**src/rtl/pmsm_pkg.sv**
```systemverilog
// Shared PMSM drive definitions: phase codes,
// FSM state encodings and sector thresholds.
package pmsm_pkg;

  localparam logic [2:0] VP_OFF   = 3'b000;
  localparam logic [2:0] VP_S0    = 3'b001;
  localparam logic [2:0] VP_S1    = 3'b011;
  localparam logic [2:0] VP_S2    = 3'b010;
  localparam logic [2:0] VP_S3    = 3'b110;
  localparam logic [2:0] VP_S4    = 3'b100;
  localparam logic [2:0] VP_S5    = 3'b101;
  localparam logic [2:0] VP_BRAKE = 3'b111;

  typedef enum logic [2:0] {
    ST_IDLE  = 3'd0,
    ST_ALIGN = 3'd1,
    ST_RUN   = 3'd2,
    ST_DEAD  = 3'd3,
    ST_FAULT = 3'd4
  } state_t;

  localparam logic [15:0] SEC_TH1 = 16'd10923;
  localparam logic [15:0] SEC_TH2 = 16'd21845;
  localparam logic [15:0] SEC_TH3 = 16'd32768;
  localparam logic [15:0] SEC_TH4 = 16'd43691;
  localparam logic [15:0] SEC_TH5 = 16'd54613;

  function automatic logic [2:0] sector_code(
    input logic [2:0] s
  );
    logic [2:0] c;
    case (s)
      3'd0:    c = VP_S0;
      3'd1:    c = VP_S1;
      3'd2:    c = VP_S2;
      3'd3:    c = VP_S3;
      3'd4:    c = VP_S4;
      3'd5:    c = VP_S5;
      default: c = VP_OFF;
    endcase
    return c;
  endfunction

  // |x| with -32768 saturating to 32767
  function automatic logic [15:0] abs_sat(
    input logic signed [15:0] x
  );
    logic [15:0] a;
    if (x == 16'sh8000)
      a = 16'h7fff;
    else if (x[15])
      a = 16'(-x);
    else
      a = 16'(x);
    return a;
  endfunction

endpackage

```
**src/rtl/sector_decode.sv**
```systemverilog
// Maps electrical angle (plus phase advance)
// to a six-step drive sector, honouring direction.
module sector_decode
  import pmsm_pkg::*;
#(
  parameter logic [15:0] ADVANCE = 16'd0
) (
  input  logic [15:0] position,
  input  logic        dir,
  output logic [2:0]  sector
);

  logic [15:0] p;
  logic [2:0]  s;

  // threshold decode of the advanced angle
  always_comb begin
    p = position + ADVANCE;
    s = 3'd0;
    unique case (1'b1)
      (p < SEC_TH1):                 s = 3'd0;
      (p >= SEC_TH1 && p < SEC_TH2): s = 3'd1;
      (p >= SEC_TH2 && p < SEC_TH3): s = 3'd2;
      (p >= SEC_TH3 && p < SEC_TH4): s = 3'd3;
      (p >= SEC_TH4 && p < SEC_TH5): s = 3'd4;
      (p >= SEC_TH5):                s = 3'd5;
    endcase
    if (dir)
      sector = (s >= 3'd3) ? s - 3'd3 : s + 3'd3;
    else
      sector = s;
  end

endmodule

```
**src/rtl/six_step_commutator.sv**
```systemverilog
// Six-step commutation drive stage: align, run,
// dead-time, PWM gating and latched overcurrent.
module six_step_commutator
  import pmsm_pkg::*;
#(
  parameter int          PWM_PERIOD   = 64,
  parameter int          DEAD_CYCLES  = 4,
  parameter int          ALIGN_CYCLES = 256,
  parameter logic [15:0] ADVANCE      = 16'd0,
  parameter logic [15:0] I_LIMIT      = 16'd20000
) (
  input  logic               clk,
  input  logic               rst_n,
  input  logic               enable,
  input  logic               dir,
  input  logic [7:0]         duty,
  input  logic [15:0]        position,
  input  logic signed [15:0] I_a,
  input  logic signed [15:0] I_b,
  input  logic signed [15:0] I_c,
  output logic [2:0]         V_phase,
  output logic [2:0]         sector,
  output logic [2:0]         state,
  output logic               fault
);

  localparam int CW = $clog2(PWM_PERIOD);
  localparam int AW = $clog2(ALIGN_CYCLES + 1);
  localparam int DW = $clog2(DEAD_CYCLES + 1);

  localparam logic [CW-1:0] PWM_LAST =
    CW'(PWM_PERIOD - 1);
  localparam logic [AW-1:0] ALIGN_LAST =
    AW'(ALIGN_CYCLES - 1);
  localparam logic [DW-1:0] DEAD_LOAD =
    DW'(DEAD_CYCLES - 1);

  state_t        st_q;
  logic [CW-1:0] cnt_q;
  logic [CW-1:0] cnt_nxt;
  logic [AW-1:0] acnt_q;
  logic [DW-1:0] dcnt_q;
  logic [2:0]    sec_q;
  logic [2:0]    dsec;
  logic [31:0]   on_time;
  logic          pwm_on;
  logic          oc;

  sector_decode #(
    .ADVANCE (ADVANCE)
  ) u_dec (
    .position (position),
    .dir      (dir),
    .sector   (dsec)
  );

  // duty window, PWM wrap and overcurrent detect
  always_comb begin
    on_time = (32'(duty) * 32'(PWM_PERIOD)) >> 8;
    pwm_on  = 32'(cnt_q) < on_time;
    cnt_nxt = (cnt_q == PWM_LAST) ? '0
                                  : cnt_q + CW'(1);
    oc = (abs_sat(I_a) > I_LIMIT) ||
         (abs_sat(I_b) > I_LIMIT) ||
         (abs_sat(I_c) > I_LIMIT);
  end

  // commutation FSM with registered outputs
  always_ff @(posedge clk or negedge rst_n) begin
    if (!rst_n) begin
      st_q    <= ST_IDLE;
      V_phase <= VP_OFF;
      sec_q   <= 3'd0;
      fault   <= 1'b0;
      cnt_q   <= '0;
      acnt_q  <= '0;
      dcnt_q  <= '0;
    end else begin
      unique case (st_q)
        ST_IDLE: begin
          V_phase <= VP_OFF;
          if (enable && !fault) begin
            st_q    <= ST_ALIGN;
            acnt_q  <= '0;
            V_phase <= VP_S0;
          end
        end
        ST_ALIGN: begin
          if (oc) begin
            st_q    <= ST_FAULT;
            fault   <= 1'b1;
            V_phase <= VP_OFF;
          end else if (!enable) begin
            st_q    <= ST_IDLE;
            V_phase <= VP_OFF;
          end else if (acnt_q == ALIGN_LAST) begin
            // this edge is PWM slot 0 of the run
            st_q    <= ST_RUN;
            sec_q   <= dsec;
            cnt_q   <= CW'(1);
            V_phase <= (on_time != 32'd0)
                       ? sector_code(dsec) : VP_OFF;
          end else begin
            acnt_q  <= acnt_q + AW'(1);
            V_phase <= VP_S0;
          end
        end
        ST_RUN: begin
          if (oc) begin
            st_q    <= ST_FAULT;
            fault   <= 1'b1;
            V_phase <= VP_OFF;
          end else if (!enable) begin
            st_q    <= ST_IDLE;
            V_phase <= VP_OFF;
          end else begin
            cnt_q <= cnt_nxt;
            if (dsec != sec_q) begin
              st_q    <= ST_DEAD;
              sec_q   <= dsec;
              dcnt_q  <= DEAD_LOAD;
              V_phase <= VP_OFF;
            end else begin
              V_phase <= pwm_on ? sector_code(sec_q)
                                : VP_OFF;
            end
          end
        end
        ST_DEAD: begin
          if (oc) begin
            st_q    <= ST_FAULT;
            fault   <= 1'b1;
            V_phase <= VP_OFF;
          end else if (!enable) begin
            st_q    <= ST_IDLE;
            V_phase <= VP_OFF;
          end else begin
            cnt_q <= cnt_nxt;
            sec_q <= dsec;
            if (dcnt_q == '0) begin
              st_q    <= ST_RUN;
              V_phase <= pwm_on ? sector_code(dsec)
                                : VP_OFF;
            end else begin
              dcnt_q  <= dcnt_q - DW'(1);
              V_phase <= VP_OFF;
            end
          end
        end
        ST_FAULT: begin
          V_phase <= VP_OFF;
          if (!enable) begin
            st_q  <= ST_IDLE;
            fault <= 1'b0;
          end
        end
        default: begin
          st_q    <= ST_IDLE;
          V_phase <= VP_OFF;
        end
      endcase
    end
  end

  assign sector = sec_q;
  assign state  = st_q;

endmodule

```
**config.mk**
```make
export PLATFORM = ihp-sg13g2
export DESIGN_NAME = six_step_commutator
export DESIGN_NICKNAME = d
export VERILOG_FILES = /design/src/rtl/pmsm_pkg.sv /design/src/rtl/sector_decode.sv /design/src/rtl/six_step_commutator.sv
export SDC_FILE = /design/constraint.sdc
export NUM_CORES = 1
export LEC_CHECK = 0
export ABC_AREA = 1
export BUFFER_PORTS_ARGS = -buffer_cell sg13g2_buf_4
export CAP_MARGIN = 25
export CORE_ASPECT_RATIO = 0.75
export CORE_MARGIN = 20
export CORE_UTILIZATION = 40
export CTS_BUF_LIST = sg13g2_buf_4
export CTS_CLUSTER_DIAMETER = 80
export DETAILED_ROUTE_END_ITERATION = 8
export MAX_ROUTING_LAYER = Metal4
export PLACE_DENSITY_LB_ADDON = 0.1
export SLEW_MARGIN = 15
export SYNTH_ARGS = -nofsm -noshare
export SYNTH_HDL_FRONTEND = slang
export SYNTH_SLANG_ARGS = --single-unit
```
**constraint.sdc**
```tcl
create_clock -name clk -period 1.6 [get_ports clk]
set_input_delay 0.08 -clock clk [delete_from_list [all_inputs] [get_ports clk]]
set_output_delay 0.08 -clock clk [all_outputs]
set_load 0.01 [all_outputs]
```
==> Word-level counts from Yosys, hierarchy flattened <==
Cells that the tools add are included.
{ "word_totals": {"input_bits": 76, "regBits": 28, "ram_bits": 0, "latch_bits": 0, "rom_bits": 0, "word_cells": 161, "mem_count": 0} }
{ "op_classes": {"shifts": 0, "mux": 67, "n_bitwise": 0, "addsub": 8, "magnitude_cmp": 15, "n_reduce_logical": 26, "n_eq_ne": 38, "n_div": 0, "multipliers": 0} }
{ "op_table": {"columns": ["operator", "count"], "rows": [
  ["3-bit two-way mux", 38],
  ["16-bit two-way mux", 6],
  ["3-bit one-hot mux with 6 select lines", 3],
  ["16-bit == test, second input constant", 3],
  ["16-bit >= comparator, second input constant", 3],
  ["16-bit by 15-bit greater-than comparator with 1-bit output, second input constant", 3],
  ["16-bit less-than comparator, second input constant", 3],
  ["16-bit negator", 3],
  ["6-bit two-way mux", 6],
  ["9-bit two-way mux", 4],
  ["32-bit nonzero test", 1],
  ["2-bit != test, second input constant", 13],
  ["3-bit by 2-bit == test with 1-bit output, second input constant", 6],
  ["9-bit one-hot mux with 2 select lines", 1],
  ["16-bit by 14-bit >= comparator with 1-bit output, second input constant", 1],
  ["16-bit by 15-bit >= comparator with 1-bit output, second input constant", 1],
  ["16-bit by 14-bit less-than comparator with 1-bit output, second input constant", 1],
  ["16-bit by 15-bit less-than comparator with 1-bit output, second input constant", 1],
  ["3-bit == test, second input constant", 5],
  ["3-bit one-hot mux with 5 select lines", 1],
  ["3-bit zero test", 4],
  ["4-bit != test, second input constant", 3],
  ["3-bit one-hot mux with 4 select lines", 1],
  ["6-bit one-hot mux with 2 select lines", 1],
  ["28 further kinds", 42]
]} }

==> Depth between registers and ports, before layout <==
Gate-level depths: netlist of the first run.
{ "depth": {"word_depth": 13, "ltp_mapped": 24} }

==> Modules after synthesis <==
A second synthesis of the first run with hierarchy kept.
{ "hier_totals": {"hier_cells": 399, "area_unflattened_um2": 4503.3} }
{ "modules_own_cells": {"columns": ["module", "cells_each", "n_inst", "area_per_inst_um2", "seq_area_each_um2"], "rows": [
  ["six_step_commutator", 348, 1, 4042.5, 1371.7],
  ["sector_decode", 51, 1, 460.9, 0.0]
]} }

==> Worst setup path after synthesis of the first run <==
OpenSTA, ideal clock, no wires.
{ "synth_timing": {"kind": "input to register", "start": "input I_c[0]", "end": "register sec_q[0], in the netlist sector[0]", "required_time_ns": 1.473, "setup_slack_ns": 0.175, "setup_time_ns": 0.127, "t_arrival_ns": 1.298, "path_stages": 17, "cell_sequence": "inv_4 nand2_2 nor4_2 nand2_2 nor2b_2 nand4_1 nand2b_1 nand2_1 xnor2_1 nand2_2 nand2_2 nor2b_2 nand3_1 nor2_2 buf_8 nand3_1 o21ai_1"} }
{ "synth_between": {"elab_chain_len": 7, "elab_cells_between_ends": 10, "cone_classes": "add/sub: 1; order compare: 1; eq/ne: 4; mux: 2; reduce/logical: 2"} }
{ "synth_rtl": {"columns": ["item", "line", "text"], "rows": [
  ["start, declared", "six_step_commutator.sv:20", "input logic signed [15:0] I_c,"],
  ["16-bit negator", "pmsm_pkg.sv:52", "a = 16'(-x);"],
  ["16-bit two-way mux", "pmsm_pkg.sv:51", "else if (x[15])"],
  ["16-bit two-way mux (*)", "pmsm_pkg.sv:49", "if (x == 16'sh8000)"],
  ["16-bit by 15-bit greater-than comparator with 1-bit output (*)", "six_step_commutator.sv:65", "(abs_sat(I_c) > I_LIMIT);"],
  ["1-bit logical OR (*)", "six_step_commutator.sv:64", "(abs_sat(I_b) > I_LIMIT) ||"],
  ["2-bit != test (no line)", null, null],
  ["9-bit AND reduction (no line) (*)", null, null],
  ["end signal, assigned", "six_step_commutator.sv:99", "sec_q <= dsec;"],
  ["end signal, assigned", "six_step_commutator.sv:120", "sec_q <= dsec;"],
  ["end signal, assigned", "six_step_commutator.sv:139", "sec_q <= dsec;"],
  ["end, declared", "six_step_commutator.sv:43", "logic [2:0] sec_q;"]
]} }
Mark *: on every way between the ends. The rest lies on a longest branch, timed or not.
A chain may end at the register's enable or synchronous reset.

==> Worst setup path after layout of the first run <==
{ "layout_timing": {"start": "register acnt_q[1]", "end": "register sec_q[1], in the netlist sector[1]"} }
{ "layout_between": {"elab_chain_len": 3} }
{ "layout_rtl": {"columns": ["item", "line", "text"], "rows": [
  ["start, declared", "six_step_commutator.sv:41", "logic [AW-1:0] acnt_q;"],
  ["start signal, assigned", "six_step_commutator.sv:104", "acnt_q <= acnt_q + AW'(1);"],
  ["9-bit by 8-bit == test with 1-bit output", "six_step_commutator.sv:96", "end else if (acnt_q == ALIGN_LAST) begin"],
  ["2-bit != test (no line)", null, null],
  ["9-bit AND reduction (no line)", null, null]
]} }
No other way between the ends.

==> results.ini, run 1 <==
[floorplan]
start_util_pct=42.1
coreArea_um2=9660
n_tap_cell=0
die-width_um=156
die_h_um=127
pin_count=86
die_area_um2=19900
num_rows=22

[route]
routed-wl-metal3_um=3960
dr.pass1.iters=4
wl_metal2_um=5110
routedWlPerCell_um=19.6
wl_metal4_um=142
num_vias=2421
vias_per_cell=5.14
detail-route-antenna-nets=0
drt-initial-drc-count=69
drt_wl_total_um=9210
drc_errors=0

[cells_and_area]
final_nets=549
fillers=580
drive_above_1_share_pct=25.9
area_growth_syn_to_layout_pct=37.7
final_cell_area_um2=5600
num_antenna_cells=0

[place]
gp_congestion=0.676
placed_cell_area_um2=5470
hpwl_um=8000
numPortBuffers=83

[logic_synthesis]
syn-cell-area_um2=4060
syn_area_per_cell_um2=11.5
synth.top_cells.by_count=nand2_1, inv_1, o21ai_1
synth_nets=428
synth_cell_types=27
yosys_register_bits=28
netlist_instances=352
synth-main-ff-cell=dfrbpq_1
synth.area.top_cells=dfrbpq_1, nand2_1, inv_1
seq_area_frac_synth_pct=33.8
synth_top_area_share_pct=33.8
ys_warn_count=1
yosysTopAreaCell=dfrbpq_1
synth.most_common_cell=nand2_1

[timing]
finalClockSkew_ps=4.00
drv_fanout=0
slew_viol_final=0
final-hold-violation-count=0
whs_ps=73.5
worst_pin_slew_ps=257
finalCritPeriodShare_pct=90.8
max_freq_mhz=688
setup_viol=0
period_minus_slack_ps=1450
slew-limit-headroom_pct=89.8

[critical_path]
cp.required_ps=1670
r2r_start=acnt_q[1]$_DFFE_PN0P_
r2r_cells=14
r2r_slack_ps=150
critPathLaunchType=flip-flop
crit_start=acnt_q[1]$_DFFE_PN0P_
endpoint_kind=flip-flop
worst_r2r_endpoint=sector[1]$_DFFE_PN0P_
cp.arrival_ps=1520
path_max_fanout=4
timing_worst_setup_path_type=reg2reg

[grt]
grt_use_total_pct=9.19
grt_pass1_vias=2535
grt_max_degree=9
antenna_found_initial=0
grt_overflow=0
grt_pass1_wl_um=14900

[clock_tree]
root_buffer=buf_4
clock_sinks=28
cts_hold_buf=0
clk_pin_slew_ps=50
clkLatencyLatePin_ps=200
cts_tree=built
htreeDepth=2
cts_made_buffers=5
cts_max_path_buffers=2

[power]
leakagePower_nw=281
power.density_nw_per_um2=437
ir_drop_mv=5.59

[job]
cap_violations=0

[status]
status=finished clean

[hold_path]
hold_path.class=in2async

## repair_timing
| item | CTS | global route |
|---|---|---|
| gates resized for setup | 0 | 9 |
| endpoints found under the setup margin | 0 | 23 |
| setup buffers | 0 | 1 |
## metrics by stage
step	total power, mW	setup TNS (ps)	setup slack (ps)	utilization, %	cells
4_1_cts	2.46	0	59.9	57.4	470
3_3_place_gp	2.18	0	7.11	56.7	465
5_1_grt	2.60	-14.5	-13.0	57.9	471
2_1_floorplan	1.83	0	175	-	352
6_report	2.45	0	147	57.9	471
3_5_place_dp	2.20	-397	-45.7	56.7	465
## routing by layer
layer	global-route usage (%)	up-vias	share of wire, %
Metal2	16.4	1004	55
Metal5	-	-	0
Metal1	-	1397	-
Metal3	10.6	20	43
Metal4	0.141	0	1.5
## flip-flops by register name, summed over array words and instances (netlist names)
register	count
acnt_q	9
cnt_q	6
V_phase	3
dcnt_q	3
sector	3
state	3
fault	1
## worst max-delay path by stage
stage,endpoint
floorplan,sector[0]$_DFFE_PN0P_
global placement,sector[2]$_DFFE_PN0P_
detailed placement,cnt_q[2]$_DFFE_PN0P_
CTS,sector[1]$_DFFE_PN0P_
global route,sector[1]$_DFFE_PN0P_
finish,sector[1]$_DFFE_PN0P_
## power breakdown
| group | internal (mW) | switching (mW) | total (mW) |
|---|---|---|---|
| combinational | 0.413 | 0.438 | 0.851 |
| clock | 0.116 | 0.145 | 0.261 |
| sequential | 1.22 | 0.116 | 1.33 |
## final cells by class
cell class                 instances  area, µm²  area share (%)
inverter                          64        367            6.55
timing repair buffer             115       1440            25.8
multi-input combinational        259       2340            41.9
sequential                        28       1370            24.5
clock buffer                       5       72.6            1.30
## cells in the final DEF (no fill, tap or decap), types with 10 or more instances in the layout
cell type	count
dfrbpq_1	28
buf_1	29
nor3_1	14
nand3_1	23
buf_4	88
inv_1	60
nor2_1	24
nor2b_1	10
nand2_1	68
nand2_2	12
o21ai_1	32
a21oi_1	26
## worst max-delay path: stages (launching register included)
cell,delay [ps]
dfrbpq_1,200
nand2_1,90
nor2_2,80
nand2_2,60
nor2_2,70
nand2_1,80
nor2b_2,80
nand2_2,60
nor2_2,90
nor2_1,50
buf_1,90
nor2_2,90
buf_2,110
nand2_2,80
o21ai_1,90
## kinds of logic after synthesis
kind of cell / share of synthesized area (%)
buffers and inverters: 9.60
AO/OA/AOI/OAI: 14.9
AND/OR/NAND/NOR: 39.3
flip-flops: 33.8
XOR/XNOR: 2.50
No activity file was read; power rests on OpenSTA's default activity.
==> run 2, diff against run 1 <==
==> constraint.sdc (replaced) <==
create_clock -name clk -period 1.6 [get_ports clk]
set_input_delay 0.16 -clock clk [delete_from_list [all_inputs] [get_ports clk]]
set_output_delay 0.16 -clock clk [all_outputs]
set_load 0.01 [all_outputs]
==> run 2 against run 1 <==
Critical path depth did not move. Register-to-register slack got worse by 80 ps. Total power rose by 2.1%. Worst setup slack got worse by 92 ps. Via count rose by 4.3%. Clock power barely moved. Sequential share of layout area fell by 0.97 points. Global-route usage rose by 0.21 points. Critical path type is now in2reg. Critical endpoint unchanged.
==> results.ini, run 2 (same netlist as run 1, synthesis figures left out) <==
[route]
drc_errors=0  ; unchanged
routed-wl-metal3_um=3990  ; +0.91%
wl_metal2_um=5570  ; +8.9%
drt-initial-drc-count=106  ; +54%
vias_per_cell=5.14  ; about the same
drt_wl_total_um=9660  ; +4.9%
wl_metal4_um=105  ; -26%
detail-route-antenna-nets=0  ; unchanged
routedWlPerCell_um=19.7  ; +0.64%
dr.pass1.iters=4  ; unchanged
num_vias=2526  ; +4.3%

[grt]
grt_pass1_wl_um=15500  ; +3.5%
grt_overflow=0  ; unchanged
grt_pass1_vias=2593  ; +2.3%
grt_use_total_pct=9.40  ; +0.21 points
grt_max_degree=9  ; unchanged
antenna_found_initial=0  ; unchanged

[critical_path]
endpoint_kind=flip-flop
r2r_start=acnt_q[0]$_DFFE_PN0P_
crit_start=I_a[1]
timing_worst_setup_path_type=in2reg
critPathLaunchType=input pin
cp.required_ps=1670  ; about the same
cp.arrival_ps=1610  ; +90 ps
crit_path_frequent_cell=o21ai_1
worst_r2r_endpoint=sector[1]$_DFFE_PN0P_
r2r_slack_ps=70  ; -80 ps
r2r_cells=14  ; unchanged
critPathMaxStageDelay_ps=180  ; -20 ps
crit_chain=buf_4, nor3_1, and2_1, nand2_1, buf_1, o21ai_1, a21oi_1, a221oi_1, nor2b_2, nand3_1, nor2_2, buf_2, nand2_2, o21ai_1
path_max_fanout=4  ; unchanged
cpMaxStageDelayCell=nor2b_2

[clock_tree]
root_buffer=buf_4
clock_sinks=28  ; unchanged
clkLatencyLatePin_ps=190  ; about the same
cts_made_buffers=5  ; unchanged
cts_hold_buf=0  ; unchanged
htreeDepth=2  ; unchanged
cts_tree=built
cts_max_path_buffers=2  ; unchanged
clk_pin_slew_ps=50  ; about the same

[power]
power.density_nw_per_um2=429  ; -1.9%
ir_drop_mv=6.86  ; +23%
leakagePower_nw=271  ; -3.6%
power.total_mw=2.50  ; +2.1%

[place]
post-place-ws_ps=-145  ; -99.1 ps
place_inst=485  ; +4.3%
gp_congestion=0.674  ; -0.24%
placed_cell_area_um2=5620  ; +2.6%
hpwl_um=8290  ; +3.6%
numPortBuffers=83  ; unchanged

[floorplan]
num_rows=22  ; unchanged
coreArea_um2=9660  ; unchanged
pin_count=86  ; unchanged
n_tap_cell=0  ; unchanged
die_area_um2=19900  ; unchanged
die_h_um=127  ; unchanged
start_util_pct=42.1  ; unchanged
die-width_um=156  ; unchanged

[cells_and_area]
final_nets=569  ; +3.6%
final_util_pct=60.3  ; +2.4 points
drive_above_1_share_pct=27.7  ; +1.8 points
reg_top3=acnt_q x9, cnt_q x6
num_antenna_cells=0  ; unchanged
final_cell_area_um2=5830  ; +4.1%
largest_reg_flops=9  ; unchanged
final_cell_mix=buf_4, nand2_1, inv_1
final_common_cell=buf_4
area_growth_syn_to_layout_pct=43.4
fin_cells=491  ; +4.2%
largest-register=acnt_q
fillers=563  ; -2.9%
regArea_um2=1370  ; unchanged
multi_input_area_um2=2380  ; +1.4%

[timing]
max_freq_mhz=647  ; -6.0%
setup_viol=0  ; unchanged
finalClockSkew_ps=2.77  ; -1.23 ps
whs_ps=164  ; +90.7 ps
setup_tns_ps=0  ; unchanged
final-hold-violation-count=0  ; unchanged
finalCritPeriodShare_pct=96.6  ; +5.8 points
drv_fanout=0  ; unchanged
slew_viol_final=0  ; unchanged
layout_setup_ws_ps=55.2  ; -92.2 ps
worst_pin_slew_ps=241  ; -16.0 ps
slew-limit-headroom_pct=90.4  ; +0.64 points
rsz0062_at_grt=true
period_minus_slack_ps=1540  ; +92.2 ps

[hold_path]
hold_path.class=in2async

[status]
status=finished clean

[job]
cap_violations=0  ; unchanged

run 2: changes by cell type in the layout (fill, tap and decap cells not counted), moves of 2 or more:
cell     delta
a21oi_1     -2
nand2_2     +5
nand2_1     -5
a21oi_2     +2
buf_1      +15
buf_2       +4
run 2: power breakdown:
group	internal (mW)	switching (mW)
clock	0.116	0.145
combinational	0.438	0.458
sequential	1.22	0.123
run 2: final cells by class:
class,count,area share [%]
clock buffers,5,1.25
inverters,64,6.42
multi-input cells,259,40.8
flip-flops and latches,28,23.5
repair buffers,135,28.0
run 2: how the worst max path moves through the flow:
stage,end
after floorplan,sector[0]$_DFFE_PN0P_
after detailed placement,sector[1]$_DFFE_PN0P_
final,sector[1]$_DFFE_PN0P_
after global placement,V_phase[2]$_DFF_PN0_
after CTS,sector[1]$_DFFE_PN0P_
after global routing,dcnt_q[1]$_DFFE_PN0P_
run 2: timing repair:
item	in CTS	in global routing
resized for setup	0	28
endpoints found under the setup margin	0	24
setup buffers	0	2
hold endpoints to repair	0	0
run 2: metal layers:
| layer | GRT usage, % | share of wire (%) |
|---|---|---|
| Metal2 | 17.9 | 58 |
| Metal3 | 10.1 | 41 |
| Metal4 | 0 | 1.1 |
| Metal5 | - | 0 |
run 2: critical path, delay by kind of cell:
kind            cells  cell delay [ps]
buf+inv             3              270
compound gates      4              420
simple gates        7              770
==> run 3, diff against run 2 <==
CELL_PAD_IN_SITES_DETAIL_PLACEMENT = 1   (was not set)
CELL_PAD_IN_SITES_GLOBAL_PLACEMENT = 1   (was not set)
CORE_UTILIZATION = 38   (was 40)
==> run 3 against run 2 <==
Non-clock buffer count is 14 higher. Wire length grew 19%. Critical path depth rose by 4. Design area up 2.9%. Cell count rose by 2.9%. Fmax decreased by 1.9%. Clock skew rose by 0.56 ps. Clock-buffer cell count stayed put. Global-route usage up 1.1 points. Sequential share of layout area down 0.66 points. Via count rose by 6.7%.
==> results.ini, run 3 (same netlist as run 1, synthesis figures left out) <==
[floorplan]
num_rows=22  ; unchanged
pin_count=86  ; unchanged
n_tap_cell=0  ; unchanged
coreArea_um2=9900  ; +2.5%
die_h_um=130  ; +1.8%
start_util_pct=41.0  ; -1.0 points
die_area_um2=20600  ; +3.8%
die-width_um=159  ; +1.9%

[timing]
whs_ps=164  ; -0.504 ps
worst_pin_slew_ps=255  ; +13.9 ps
period_minus_slack_ps=1570  ; +30.0 ps
setup_viol=0  ; unchanged
drv_fanout=0  ; unchanged
layout_setup_ws_ps=25.2  ; -30.0 ps
rsz0062_at_grt=true
slew_viol_final=0  ; unchanged
finalCritPeriodShare_pct=98.4  ; +1.9 points
finalClockSkew_ps=3.33  ; +0.562 ps
slew-limit-headroom_pct=89.8  ; -0.55 points
final-hold-violation-count=0  ; unchanged
max_freq_mhz=635  ; -1.9%

[route]
wl_metal4_um=141  ; +34%
detail-route-antenna-nets=0  ; unchanged
drc_errors=0  ; unchanged
routedWlPerCell_um=22.8  ; +16%
dr.pass1.iters=4  ; unchanged
drt_wl_total_um=11500  ; +19%
highest_layer=Metal4
drt-initial-drc-count=60  ; -43%
num_vias=2696  ; +6.7%
vias_per_cell=5.34  ; +3.8%
routed-wl-metal3_um=4680  ; +17%
wl_metal2_um=6710  ; +20%

[grt]
grt_pass1_wl_um=17800  ; +15%
grt_overflow=0  ; unchanged
grt_pass1_vias=2863  ; +10%
grt_use_total_pct=10.5  ; +1.1 points
grt_max_degree=9  ; unchanged
antenna_found_initial=0  ; unchanged

[clock_tree]
htreeDepth=2  ; unchanged
cts_max_path_buffers=2  ; unchanged
cts_hold_buf=0  ; unchanged
root_buffer=buf_4
clkLatencyLatePin_ps=200  ; about the same
cts_made_buffers=5  ; unchanged
clk_pin_slew_ps=50  ; about the same
clock_sinks=28  ; unchanged
cts_tree=built

[critical_path]
timing_worst_setup_path_type=in2reg
path_max_fanout=4  ; unchanged
cp.required_ps=1670  ; about the same
worst_r2r_endpoint=sector[1]$_DFFE_PN0P_
r2r_start=acnt_q[0]$_DFFE_PN0P_
r2r_cells=14  ; unchanged
r2r_slack_ps=70  ; about the same
critPathLaunchType=input pin
cp.arrival_ps=1640  ; +30 ps
endpoint_kind=flip-flop

[cells_and_area]
largest_reg_flops=9  ; unchanged
fillers=769  ; +37%
final_cell_area_um2=5990  ; +2.9%
final_common_cell=buf_4
area_growth_syn_to_layout_pct=47.5
drive_above_1_share_pct=27.3  ; -0.37 points
reg_top3=acnt_q x9, cnt_q x6
largest-register=acnt_q
final_cell_mix=buf_4, inv_1, buf_1
final_nets=583  ; +2.5%
num_antenna_cells=0  ; unchanged

[power]
leakagePower_nw=221  ; -18%
power.total_mw=2.56  ; +2.4%
ir_drop_mv=5.84  ; -15%
power.density_nw_per_um2=427  ; -0.44%

[place]
gp_congestion=0.676  ; +0.27%
hpwl_um=9760  ; +18%
numPortBuffers=83  ; unchanged
post-place-ws_ps=-242  ; -97.3 ps
placed_cell_area_um2=5630  ; +0.19%

[job]
cap_violations=0  ; unchanged

[status]
status=finished clean

[hold_path]
hold_path.class=in2async

## run 3: cell count changes in the layout (fill, tap and decap cells not counted), sizes merged
cell  delta
buf     +14
## run 3: layer usage
layer   up-vias  global-route usage [%]
Metal1     1465                       -
Metal2     1211                    20.0
Metal3       20                    11.2
Metal4        0                       0
Metal5        -                       -
## run 3: report_power, final
| group | internal, mW | switching [mW] |
|---|---|---|
| registers | 1.22 | 0.123 |
| clock network | 0.116 | 0.147 |
| logic | 0.465 | 0.491 |
| total | 1.80 | 0.760 |
## run 3: through the flow
step                      TNS [ps]  std cells  util [%]
final                            0        505      60.5
after CTS                        0        492      57.9
after global placement       -1660        486      56.9
after global routing         -1550        505      60.5
after detailed placement     -3960        486      56.9
after floorplan                  0        352         -
## run 3: layout make-up
cell class              count  area (µm²)  area share (%)
inverters                  64         376            6.27
multi-input cells         259        2380            39.7
repair buffers            149        1790            29.9
flip-flops and latches     28        1370            22.9
clock buffers               5        72.6            1.21
## run 3: worst max-delay path by stage
stage                      startpoint                     to  slack (ps)  cells past startpoint
after global placement    position[1]  sector[1]$_DFFE_PN0P_        -100                     25
after floorplan                I_c[0]  sector[0]$_DFFE_PN0P_         100                     17
after detailed placement  position[1]  sector[1]$_DFFE_PN0P_        -240                     25
final                          I_c[0]  sector[1]$_DFFE_PN0P_          30                     18
after CTS                 position[1]  sector[1]$_DFFE_PN0P_           7                     25
after global routing           I_c[0]  acnt_q[3]$_DFFE_PN0P_         -90                     18
## run 3: what timing repair did
action,in CTS,in global routing
setup endpoints to repair,17,24
setup buffers,1,13
pin swaps,1,6
resized for setup,5,26
## run 3: worst max-delay path, stage by stage
cell	delay [ps]
buf_16	60
inv_8	20
nand2_2	40
nor4_2	130
nand2_2	80
nor2b_2	60
nand4_1	110
nand2b_1	130
nand2_1	50
xnor2_1	80
nand2_2	40
nand2_2	50
nor2b_2	90
nand3_1	110
nor2_2	140
buf_2	120
nand2_2	80
o21ai_1	90
